**src/rtl/rv_ctrl_pkg.sv**
```systemverilog
// Shared encodings for the multi-cycle RV32I-subset controller.
package rv_ctrl_pkg;

  // Major opcodes of the supported subset (IR[6:0])
  localparam logic [6:0] OP_R   = 7'b0110011;
  localparam logic [6:0] OP_I   = 7'b0010011;
  localparam logic [6:0] OP_LW  = 7'b0000011;
  localparam logic [6:0] OP_SW  = 7'b0100011;
  localparam logic [6:0] OP_BEQ = 7'b1100011;

  // ALU operation select
  localparam logic [1:0] ALU_OP_ADD   = 2'b00;
  localparam logic [1:0] ALU_OP_SUB   = 2'b01;
  localparam logic [1:0] ALU_OP_FUNCT = 2'b10;

  // ALU operand A select
  localparam logic [1:0] SRC_A_PC     = 2'b00;
  localparam logic [1:0] SRC_A_OLD_PC = 2'b01;
  localparam logic [1:0] SRC_A_RS1    = 2'b10;

  // ALU operand B select
  localparam logic [1:0] SRC_B_RS2  = 2'b00;
  localparam logic [1:0] SRC_B_IMM  = 2'b01;
  localparam logic [1:0] SRC_B_FOUR = 2'b10;

  typedef enum logic [3:0] {
    IDLE   = 4'd0,
    FETCH  = 4'd1,
    DECODE = 4'd2,
    EXEC   = 4'd3,
    ALUWB  = 4'd4,
    MEMADR = 4'd5,
    MEMRD  = 4'd6,
    MEMWB  = 4'd7,
    MEMWR  = 4'd8,
    BRANCH = 4'd9,
    TRAP   = 4'd10
  } state_e;

endpackage

```
**src/rtl/mem_wait_timer.sv**
```systemverilog
// Counts memory wait cycles and flags a timeout on the last allowed wait cycle.
module mem_wait_timer #(
  parameter int unsigned TIMEOUT = 16
) (
  input  logic clk,
  input  logic rst_n,
  input  logic clr,
  input  logic busy,
  input  logic ready,
  output logic expired
);

  // Count never exceeds TIMEOUT-1: expiry moves the FSM out of the waiting state.
  localparam int unsigned CntW = (TIMEOUT > 1) ? $clog2(TIMEOUT) : 1;
  localparam logic [CntW-1:0] Last = CntW'(TIMEOUT - 1);

  logic [CntW-1:0] cnt_q;

  // Wait counter: cleared on entry or handshake, advances while request is stalled
  always_ff @(posedge clk or negedge rst_n) begin
    if (!rst_n) begin
      cnt_q <= '0;
    end else if (clr || ready) begin
      cnt_q <= '0;
    end else if (busy) begin
      cnt_q <= cnt_q + CntW'(1);
    end
  end

  // A same-cycle ready always beats the timeout
  assign expired = busy && !ready && (cnt_q == Last);

endmodule

```
**src/rtl/multicycle_ctrl.sv**
```systemverilog
// Moore-style multi-cycle sequencer for R/I-type, LW, SW and BEQ.
module multicycle_ctrl
  import rv_ctrl_pkg::*;
#(
  parameter int unsigned CNT_W   = 32,
  parameter int unsigned TIMEOUT = 16
) (
  input  logic             clk,
  input  logic             rst_n,
  input  logic [6:0]       opcode,
  input  logic             zero,
  input  logic             mem_ready,
  output logic             mem_req,
  output logic             mem_we,
  output logic             iord,
  output logic             ir_write,
  output logic             pc_write,
  output logic             pc_src,
  output logic [1:0]       alu_src_a,
  output logic [1:0]       alu_src_b,
  output logic [1:0]       alu_op,
  output logic             reg_write,
  output logic             mem_to_reg,
  output logic             illegal,
  output logic             bus_err,
  output logic [CNT_W-1:0] instret,
  output logic [3:0]       state_o
);

  state_e            state_q, state_d;
  logic [CNT_W-1:0]  instret_q;
  logic              illegal_q, bus_err_q;
  logic              retire, set_illegal, set_bus_err;
  logic              timer_clr, expired;

  // Timer restarts whenever a request-issuing state is freshly entered
  assign timer_clr = (state_d != state_q) && (state_d inside {FETCH, MEMRD, MEMWR});

  mem_wait_timer #(
    .TIMEOUT (TIMEOUT)
  ) u_timer (
    .clk     (clk),
    .rst_n   (rst_n),
    .clr     (timer_clr),
    .busy    (mem_req),
    .ready   (mem_ready),
    .expired (expired)
  );

  // State, retire counter and sticky trap flags
  always_ff @(posedge clk or negedge rst_n) begin
    if (!rst_n) begin
      state_q   <= IDLE;
      instret_q <= '0;
      illegal_q <= 1'b0;
      bus_err_q <= 1'b0;
    end else begin
      state_q <= state_d;
      if (retire)      instret_q <= instret_q + CNT_W'(1);
      if (set_illegal) illegal_q <= 1'b1;
      if (set_bus_err) bus_err_q <= 1'b1;
    end
  end

  // Next-state selection, retire strobe and trap causes
  always_comb begin
    state_d     = state_q;
    retire      = 1'b0;
    set_illegal = 1'b0;
    set_bus_err = 1'b0;
    unique case (state_q)
      IDLE:   state_d = FETCH;
      FETCH: begin
        if (mem_ready) begin
          state_d = DECODE;
        end else if (expired) begin
          state_d     = TRAP;
          set_bus_err = 1'b1;
        end
      end
      DECODE: begin
        case (opcode)
          OP_R, OP_I:   state_d = EXEC;
          OP_LW, OP_SW: state_d = MEMADR;
          OP_BEQ:       state_d = BRANCH;
          default: begin
            state_d     = TRAP;
            set_illegal = 1'b1;
          end
        endcase
      end
      EXEC:   state_d = ALUWB;
      ALUWB: begin
        retire  = 1'b1;
        state_d = FETCH;
      end
      MEMADR: state_d = (opcode == OP_LW) ? MEMRD : MEMWR;
      MEMRD: begin
        if (mem_ready) begin
          state_d = MEMWB;
        end else if (expired) begin
          state_d     = TRAP;
          set_bus_err = 1'b1;
        end
      end
      MEMWB: begin
        retire  = 1'b1;
        state_d = FETCH;
      end
      MEMWR: begin
        if (mem_ready) begin
          retire  = 1'b1;
          state_d = FETCH;
        end else if (expired) begin
          state_d     = TRAP;
          set_bus_err = 1'b1;
        end
      end
      BRANCH: begin
        retire  = 1'b1;
        state_d = FETCH;
      end
      TRAP:    state_d = TRAP;
      default: state_d = IDLE;
    endcase
  end

  // Datapath control decode from current state
  always_comb begin
    mem_req    = 1'b0;
    mem_we     = 1'b0;
    iord       = 1'b0;
    ir_write   = 1'b0;
    pc_write   = 1'b0;
    pc_src     = 1'b0;
    alu_src_a  = SRC_A_PC;
    alu_src_b  = SRC_B_RS2;
    alu_op     = ALU_OP_ADD;
    reg_write  = 1'b0;
    mem_to_reg = 1'b0;
    unique case (state_q)
      FETCH: begin
        mem_req   = 1'b1;
        alu_src_b = SRC_B_FOUR;
        ir_write  = mem_ready;
        pc_write  = mem_ready;
      end
      DECODE: begin
        // Precompute branch target into ALUOut
        alu_src_a = SRC_A_OLD_PC;
        alu_src_b = SRC_B_IMM;
      end
      EXEC: begin
        alu_src_a = SRC_A_RS1;
        alu_src_b = (opcode == OP_I) ? SRC_B_IMM : SRC_B_RS2;
        alu_op    = ALU_OP_FUNCT;
      end
      ALUWB:  reg_write = 1'b1;
      MEMADR: begin
        alu_src_a = SRC_A_RS1;
        alu_src_b = SRC_B_IMM;
      end
      MEMRD: begin
        mem_req = 1'b1;
        iord    = 1'b1;
      end
      MEMWB: begin
        reg_write  = 1'b1;
        mem_to_reg = 1'b1;
      end
      MEMWR: begin
        mem_req = 1'b1;
        iord    = 1'b1;
        mem_we  = 1'b1;
      end
      BRANCH: begin
        alu_src_a = SRC_A_RS1;
        alu_src_b = SRC_B_RS2;
        alu_op    = ALU_OP_SUB;
        pc_src    = 1'b1;
        pc_write  = zero;
      end
      default: ;
    endcase
  end

  assign illegal = illegal_q;
  assign bus_err = bus_err_q;
  assign instret = instret_q;
  assign state_o = state_q;

endmodule

```
**config.mk**
```make
export PLATFORM = asap7
export DESIGN_NAME = multicycle_ctrl
export DESIGN_NICKNAME = d
export VERILOG_FILES = /design/src/rtl/rv_ctrl_pkg.sv /design/src/rtl/mem_wait_timer.sv /design/src/rtl/multicycle_ctrl.sv
export SDC_FILE = /design/constraint.sdc
export NUM_CORES = 1
export LEC_CHECK = 0
export BUFFER_PORTS_ARGS = -buffer_cell BUFx3_ASAP7_75t_R
export CAP_MARGIN = 20
export CORE_MARGIN = 1.2
export CORE_UTILIZATION = 55
export CORNER = TC
export DETAILED_ROUTE_END_ITERATION = 6
export PLACE_DENSITY = 0.85
export REMOVE_ABC_BUFFERS = 1
export SYNTH_ARGS = -nofsm -noshare
export SYNTH_HDL_FRONTEND = slang
export SYNTH_SLANG_ARGS = --single-unit
```
**constraint.sdc**
```tcl
# times in ps, capacitances in fF
create_clock -name clk -period 510 [get_ports clk]
set_input_delay 51 -clock clk [delete_from_list [all_inputs] [get_ports clk]]
set_output_delay 51 -clock clk [all_outputs]
set_load 0.5 [all_outputs]
```
==> results of run 1 <==
-- synthesized netlist by cell type (all sizes together) --
library cell / number
AND2: 15
AND3: 11
AND4: 7
AND5: 2
AO21: 10
AO211: 1
AO22: 2
AO32: 2
AOI21: 2
AOI22: 1
BUF: 14
DFFASRHQN: 42
INV: 46
NAND2: 4
NAND3: 2
NOR2: 13
NOR3: 1
OA21: 3
OA211: 1
OAI21: 10
OR2: 5
OR3: 15
OR4: 10
OR5: 11
TIEHI: 1
XNOR2: 29
XOR2: 3
-- worst max-delay path, delay by kind of cell (launching register included) --
kind / cells / cell delay [ps]
xor+xnor: 1 / 14
compound gates: 1 / 34
flops: 1 / 97
simple gates: 5 / 276
-- cell type report --
type                       instances  area (um2)  area share
clock buffer                       7       0.744      0.0161
clock inverter                     1      0.0875     0.00190
inverter                          46        2.04      0.0443
multi-input combinational        160        18.0       0.392
sequential                        42        15.9       0.346
tap                               58        1.69      0.0367
tie                               42        1.84      0.0399
timing repair buffer              65        5.69       0.123
-- per-stage QoR --
step	instances	utilization	hold slack (ps)
finish	421	0.721	6.73
global route	421	0.721	7.61
CTS	421	0.721	8.03
detailed placement	413	0.708	67.9
global placement	413	0.708	68.5
floorplan	290	-	29.8
-- registers in the layout (all words and copies together) (netlist names) --
signal         flops
bus_err            1
instret           32
state_o            4
u_timer.cnt_q      4
illegal            1
-- layout by cell type, fill, tap and decap left out, drive strengths merged, types with 11 or more instances in the layout --
cell | netlist | layout
BUF | 14 | 72
INV | 46 | 47
DFFASRHQN | 42 | 42
OR3 | 15 | 15
TIEHI | 1 | 42
OR5 | 11 | 11
AND2 | 15 | 15
XNOR2 | 29 | 29
NOR2 | 13 | 13
AND3 | 11 | 11
-- cell families after synthesis --
kind of cell | after synthesis | synth area share
and+or+nand+nor | 96 | 0.249
buffers and inverters | 60 | 0.0837
DFF | 42 | 0.429
AOI/OAI and AO/OA | 32 | 0.0967
xor gates and xnor gates | 32 | 0.140
other | 1 | 0.00118
-- metal layers --
metal / share of wire / track usage
M7: 0 / 0
M2: 0.35 / 0.166
M6: 0 / 0
M3: 0.47 / 0.145
M5: 0.056 / 0.0314
M4: 0.12 / 0.0303
-- worst paths after layout --
check | cells after the start | start | endpoint
max in group asynchronous | 1 | rst_n | bus_err
setup reg to reg | 7 | state_o[2] | instret[17]
hold reg to reg | 2 | illegal | illegal
hold / removal | 1 | rst_n | instret[26]
min in group clk | 3 | mem_ready | u_timer.cnt_q[1]
setup / recovery | 7 | state_o[2] | instret[17]
-- report_power, final --
| part | total, mW | switching, mW | internal, mW | leakage (nW) |
|---|---|---|---|---|
| sequential | 0.106 | 0.0127 | 0.0936 | 7.45 |
| clock | 0.0578 | 0.0320 | 0.0257 | 0.989 |
| combinational | 0.189 | 0.0873 | 0.102 | 30.5 |
| total | 0.353 | 0.132 | 0.221 | 39.0 |
==> summary.txt, run 1 <==
max cap viols: 0
worst hold path type: in2async
via count: 2684
largest net degree at the start of global routing: 43
Top Ports: 63
CP cell instances: OR3x1 -> AO21x2 -> OR4x1 -> OR5x1 -> OR3x1 -> OR4x1 -> XNOR2x1
synthesized area: 37.1 um2
CTS Root Cell: BUFx2
CP max stage delay: 97 ps
Critical Path RT: 545 ps
initial drt markers: 78
Fin. Hold Viols: 0
Final min period: 443 ps
Synth top area share: 0.429
Synth Register Bits: 42
Cells after Synth: 263
unrepaired setup endpoints after global routing: no
Die Width: 10.6 um
Num CTS Buffers: 5
Syn Area/Cell: 0.141 um2
Post-CTS Setup Inserts: 0
layout cell share with drive strength beyond 1: 0.353
CTS Hold Bufs: 0
M3 wire len: 324 um
Layout area overhead: 24.1%
clock sink count: 42
insertion delay to the later sink of the worst-skew pair: 55 ps
power per cell area: 7660 nW/um2
DPL Wire Length: 541 um
per-cell routed wire length: 1.62 um
# nets final: 373
M2 WL: 237 um
WS Path Type: reg2reg
Leakage: 39.0 nW
clock slew at reported path FFs: 41 ps
CP Max Fanout: 10
fin. max-slew vios: 0
Cell Rows: 29
wire length on M4: 82 um
starting density of the core: 0.581
First-pass DRT Iterations: 4
worst slew pin tran: 123 ps
Finished Cell Area: 46.0 um2
clk_skew: 6.13 ps
synth unique cells: 31
Ant. Diodes: 0
Layout fillers: 357
post-cts sizing count: 0
period utilisation layout: 0.869
RD Place Congestion: 0.553
grt ovf: 0
Total Power: 0.353 mW
dominant cell type by area after synthesis: DFFASRHQNx1
post-place instance area: 45.2 um2
final wirelength: 683 um
crit end category: flop
setup TNS: 0 ps
headroom to the max-slew limit: 0.615
first-pass GRT wire length: 1130 um
Clock Path Buffers: 2
Slowest-stage cell, CP: DFFASRHQNx1
Worst Setup Start Kind: flop
status: completed
die area: 113 um2
post-synthesis sequential area ratio: 0.429
via/cell ratio: 6.38
Fmax: 2260 MHz
vias in the first global route: 2548
CORE AREA: 63.8 um2
H-tree depth: 2
r2r setup slk: 67 ps
final setup fails: 0
Setup WS pre-CTS: 73.6 ps
synth top area cells: DFFASRHQNx1 43%, XNOR2x2 10%, INVx1 5.2%, AND2x2 3.5%, OR3x1 3.5%
synth warn: 1
Final ANT Viol Nets: 0
port buffer count: 62
peak supply drop: 2.39 mV
CP arrival: 479 ps
GR Util All Layers: 0.0758
fin worst setup slack: 66.7 ps
CTS tree: built
DRC: 0
die height: 10.6 um
No activity file was read; power rests on OpenSTA's default activity.
==> run 2: changes to the inputs <==
Settings changed: MAX_ROUTING_LAYER from default to M5.
==> summary.txt, run 2 (synthesis results as in run 1) <==
max FFs per register: 32 (unchanged)
Cell Int Power: 0.210 mW (was 0.221 mW)
Cell Rows: 29 (unchanged)
wire length on M4: 63 um (was 82 um)
Top Ports: 63 (unchanged)
CTS Root Cell: BUFx2 (unchanged)
die height: 10.6 um (unchanged)
Fmax: 2270 MHz (was 2260 MHz)
CORE AREA: 63.8 um2 (unchanged)
Final ANT Viol Nets: 0 (unchanged)
most common cell after layout, fill and taps aside: BUFx3 (unchanged)
grt ovf: 0 (unchanged)
Die Width: 10.6 um (unchanged)
Reg power frac: 0.313 (was 0.301)
status: completed (unchanged)
clock slew at reported path FFs: 38 ps (was 41 ps)
Net Sw Frac: 0.383 (was 0.374)
Fin. Hold Viols: 0 (unchanged)
clk_skew: 5.14 ps (was 6.13 ps)
clock power share: 0.133 (was 0.164)
register area: 15.9 um2 (unchanged)
Ant. Diodes: 0 (unchanged)
die area: 113 um2 (unchanged)
Multi-input gate area: 18.0 um2 (unchanged)
Combinational Power Share: 0.554 (was 0.535)
H-tree depth: 2 (unchanged)
port buffer count: 62 (unchanged)
CP arrival: 476 ps (was 479 ps)
peak supply drop: 2.07 mV (was 2.39 mV)
first-pass GRT wire length: 1140 um (was 1130 um)
Final min period: 441 ps (was 443 ps)
layout cell share with drive strength beyond 1: 0.353 (unchanged)
worst hold path type: in2async (unchanged)
Leakage: 38.5 nW (was 39.0 nW)
fin worst setup slack: 68.8 ps (was 66.7 ps)
via count: 2642 (was 2684)
initial drt markers: 103 (was 78)
GR Util All Layers: 0.0995 (was 0.0758)
vias in the first global route: 2557 (was 2548)
Layout fillers: 355 (was 357)
fin. max-slew vios: 0 (unchanged)
final setup fails: 0 (unchanged)
CTS Hold Bufs: 0 (unchanged)
headroom to the max-slew limit: 0.584 (was 0.615)
power per cell area: 7430 nW/um2 (was 7660 nW/um2)
Num CTS Buffers: 5 (unchanged)
most frequent cells in the layout: 65 x BUFx3, 44 x INVx1, 42 x DFFASRHQNx1, 42 x TIEHIx1, 24 x XNOR2x2 (unchanged)
largest net degree at the start of global routing: 43 (unchanged)
CTS tree: built (unchanged)
Total Power: 0.340 mW (was 0.353 mW)
Clock Path Buffers: 2 (unchanged)
per-cell routed wire length: 1.62 um (about the same)
max cap viols: 0 (unchanged)
period utilisation layout: 0.865 (was 0.869)
crit end category: flop (unchanged)
Critical Path RT: 545 ps (about the same)
Post-CTS Setup Inserts: 0 (unchanged)
worst slew pin tran: 133 ps (was 123 ps)
setup TNS: 0 ps (unchanged)
CP Max Fanout: 10 (unchanged)
WS Path Type: reg2reg (unchanged)
clock sink count: 42 (unchanged)
unrepaired setup endpoints after global routing: no (unchanged)
final wirelength: 680 um (was 683 um)
highest metal used: M5 (unchanged)
# nets final: 373 (unchanged)
insertion delay to the later sink of the worst-skew pair: 53 ps (was 55 ps)
Layout area overhead: 23.4% (was 24.1%)
DPL Wire Length: 545 um (was 541 um)
via/cell ratio: 6.28 (was 6.38)
Fin Hold WS: 3.57 ps (was 6.73 ps)
NetSw: 0.130 mW (was 0.132 mW)
First-pass DRT Iterations: 4 (unchanged)
Setup WS pre-CTS: 73.6 ps (about the same)
Worst Setup Start Kind: flop (unchanged)
post-cts sizing count: 0 (unchanged)
RD Place Congestion: 0.604 (was 0.553)
M3 wire len: 336 um (was 324 um)
starting density of the core: 0.581 (unchanged)
DRC: 0 (unchanged)
M2 WL: 247 um (was 237 um)
run 2: cell count changes in the layout (fill, tap and decap cells not counted):
cell	delta
INVx4	-1
BUFx8	-1
INVx3	+1
BUFx2	+2
BUFx10	-1
run 2: layout make-up:
cell class / count / share of cell area
clock inverter: 1 / 0.00159
clock buffer: 7 / 0.0111
multi-input combinational: 160 / 0.394
sequential: 42 / 0.348
tie: 42 / 0.0401
tap: 58 / 0.0369
inverter: 46 / 0.0446
timing repair buffer: 65 / 0.124
run 2: power by group through the flow:
stage | sequential [mW] | combinational [mW] | clock, mW
6_report | 0.107 | 0.189 | 0.0451
3_3_place_gp | 0.109 | 0.187 | 0
4_1_cts | 0.106 | 0.190 | 0.0454
2_1_floorplan | 0.116 | 0.125 | 0
3_5_place_dp | 0.109 | 0.189 | 0
5_1_grt | 0.108 | 0.199 | 0.0477
run 2: final timing paths:
kind                       depth (start not counted)               end        from  slack (ps)
min in group clk                                   3  u_timer.cnt_q[1]   mem_ready          32
max in group asynchronous                          1        state_o[3]       rst_n         466
hold reg to reg                                    2           illegal     illegal          66
setup / recovery                                   7       instret[17]  state_o[2]          69
setup reg to reg                                   7       instret[17]  state_o[2]          69
hold / removal                                     1       instret[22]       rst_n           4
run 2: through the flow:
step	util	std cells	instance area [um2]
2_1_floorplan	-	290	37.8
4_1_cts	0.717	421	45.8
3_3_place_gp	0.708	413	45.2
5_1_grt	0.717	421	45.8
6_report	0.717	421	45.8
3_5_place_dp	0.708	413	45.2
run 2: per-layer routing:
layer | track usage | vias up
M7 | - | -
M1 | - | 1018
M4 | 0.0224 | 34
M3 | 0.149 | 165
M6 | - | 0
M2 | 0.174 | 1425
M5 | 0.0288 | 0
run 2: critical path: stages, from the launching register on:
cell	delay [ps]
DFFASRHQNx1	98
OR3x1	47
AO21x2	34
OR4x1	51
OR5x1	79
OR3x1	51
OR4x1	47
XNOR2x1	14
==> run 3: changes to the inputs <==
Settings changed: HOLD_SLACK_MARGIN from default to 15.0.
==> summary.txt, run 3 (synthesis results as in run 1) <==
RD Place Congestion: 0.604 (unchanged)
peak supply drop: 2.07 mV (about the same)
Fin Hold WS: 18.9 ps (was 3.57 ps)
final wirelength: 685 um (was 680 um)
First-pass DRT Iterations: 4 (unchanged)
layout cell share with drive strength beyond 1: 0.354 (was 0.353)
clock sink count: 42 (unchanged)
delay-heaviest family, CP: simple AND/OR/NAND/NOR gates (unchanged)
post-cts sizing count: 0 (unchanged)
CP bufs+invs: 0 (unchanged)
DPL Wire Length: 545 um (unchanged)
Worst Setup Start Kind: flop (unchanged)
NetSw: 0.130 mW (about the same)
Num CTS Buffers: 5 (unchanged)
CTS Hold Bufs: 1 (was 0)
CP max stage delay: 98 ps (about the same)
Fmax: 2260 MHz (was 2270 MHz)
Leakage: 38.6 nW (was 38.5 nW)
Combinational Power Share: 0.554 (about the same)
register area: 15.9 um2 (unchanged)
Final ANT Viol Nets: 0 (unchanged)
insertion delay to the later sink of the worst-skew pair: 53 ps (about the same)
Fin. Hold Viols: 0 (unchanged)
unrepaired setup endpoints after global routing: no (unchanged)
clk_skew: 5.08 ps (was 5.14 ps)
worst slew pin tran: 139 ps (was 133 ps)
clock power share: 0.133 (about the same)
H-tree depth: 2 (unchanged)
CORE AREA: 63.8 um2 (unchanged)
power per cell area: 7420 nW/um2 (was 7430 nW/um2)
Post-CTS Setup Inserts: 0 (unchanged)
Critical Path RT: 545 ps (about the same)
per-cell routed wire length: 1.62 um (about the same)
die area: 113 um2 (unchanged)
Final min period: 442 ps (was 441 ps)
Reg power frac: 0.313 (about the same)
Ant. Diodes: 0 (unchanged)
Cell Int Power: 0.210 mW (about the same)
status: completed (unchanged)
GR Util All Layers: 0.0997 (was 0.0995)
largest net degree at the start of global routing: 43 (unchanged)
Slowest-stage cell, CP: DFFASRHQNx1 (unchanged)
Clock Path Buffers: 2 (unchanged)
via count: 2688 (was 2642)
fin. max-slew vios: 0 (unchanged)
max FFs per register: 32 (unchanged)
crit end category: flop (unchanged)
port buffer count: 62 (unchanged)
setup TNS: 0 ps (unchanged)
starting density of the core: 0.581 (unchanged)
post-route insts no fill: 422 (was 421)
Die Width: 10.6 um (unchanged)
headroom to the max-slew limit: 0.566 (was 0.584)
CP arrival: 477 ps (was 476 ps)
initial drt markers: 77 (was 103)
grt ovf: 0 (unchanged)
CTS tree: built (unchanged)
first-pass GRT wire length: 1140 um (about the same)
die height: 10.6 um (unchanged)
r2r setup slk: 68 ps (was 69 ps)
dpl cells: 413 (unchanged)
most frequent cells in the layout: 65 x BUFx3, 44 x INVx1, 42 x DFFASRHQNx1, 42 x TIEHIx1, 24 x XNOR2x2 (unchanged)
DRC: 0 (unchanged)
vias in the first global route: 2563 (was 2557)
# nets final: 374 (was 373)
Net Sw Frac: 0.383 (about the same)
max cap viols: 0 (unchanged)
WS Path Type: reg2reg (unchanged)
Cell Rows: 29 (unchanged)
via/cell ratio: 6.37 (was 6.28)
Top Ports: 63 (unchanged)
clock slew at reported path FFs: 38 ps (about the same)
Total Power: 0.340 mW (about the same)
period utilisation layout: 0.867 (was 0.865)
worst hold path type: in2async (unchanged)
final setup fails: 0 (unchanged)
Layout area overhead: 23.6% (was 23.4%)
most common cell after layout, fill and taps aside: BUFx3 (unchanged)
CTS Root Cell: BUFx2 (unchanged)
Layout fillers: 353 (was 355)
CP Max Fanout: 10 (unchanged)
Multi-input gate area: 18.0 um2 (unchanged)
final core utilization: 0.718 (was 0.717)
CP cell instances: OR3x1 -> AO21x2 -> OR4x1 -> OR5x1 -> OR3x1 -> OR4x1 -> XNOR2x1 (unchanged)
==> run 3: final cells by class <==
type / instances / area share
Clock buffer: 7 / 0.0111
Clock inverter: 1 / 0.00159
Inverter: 46 / 0.0445
Multi-Input combinational cell: 160 / 0.393
Sequential cell: 42 / 0.347
Tap cell: 58 / 0.0369
Tie cell: 42 / 0.0401
Timing Repair Buffer: 66 / 0.126
==> run 3: final timing paths <==
path                                     to  depth (start not counted)  startpoint
min reg2reg                         illegal                          2     illegal
min in group clk           u_timer.cnt_q[1]                          3   mem_ready
max reg2reg                     instret[17]                          7  state_o[2]
min                             instret[22]                          2       rst_n
max in group asynchronous       instret[13]                          2       rst_n
max                             instret[17]                          7  state_o[2]
==> run 3: power groups by stage <==
| stage | Sequential (mW) | Clock [mW] | Combinational (mW) |
|---|---|---|---|
| floorplan | 0.116 | 0 | 0.125 |
| global placement | 0.109 | 0 | 0.187 |
| detailed placement | 0.109 | 0 | 0.189 |
| CTS | 0.106 | 0.0454 | 0.190 |
| global route | 0.108 | 0.0477 | 0.199 |
| finish | 0.107 | 0.0453 | 0.189 |
==> run 3: stage by stage <==
step / setup WS, ps / area [um2]
final: 67.9 / 45.9
after global routing: 56.6 / 45.9
after CTS: 72.3 / 45.9
after detailed placement: 73.6 / 45.2
after global placement: 81.9 / 45.2
after floorplan: 52.7 / 37.8
==> run 3: per-layer routing <==
layer  routed length, um  track usage  vias to the layer above
M5                    32       0.0288                        0
M3                   338        0.149                      190
M6                     0            -                        0
M7                     0            -                        -
M1                     -            -                     1020
M4                    63       0.0217                       34
M2                   250        0.175                     1444
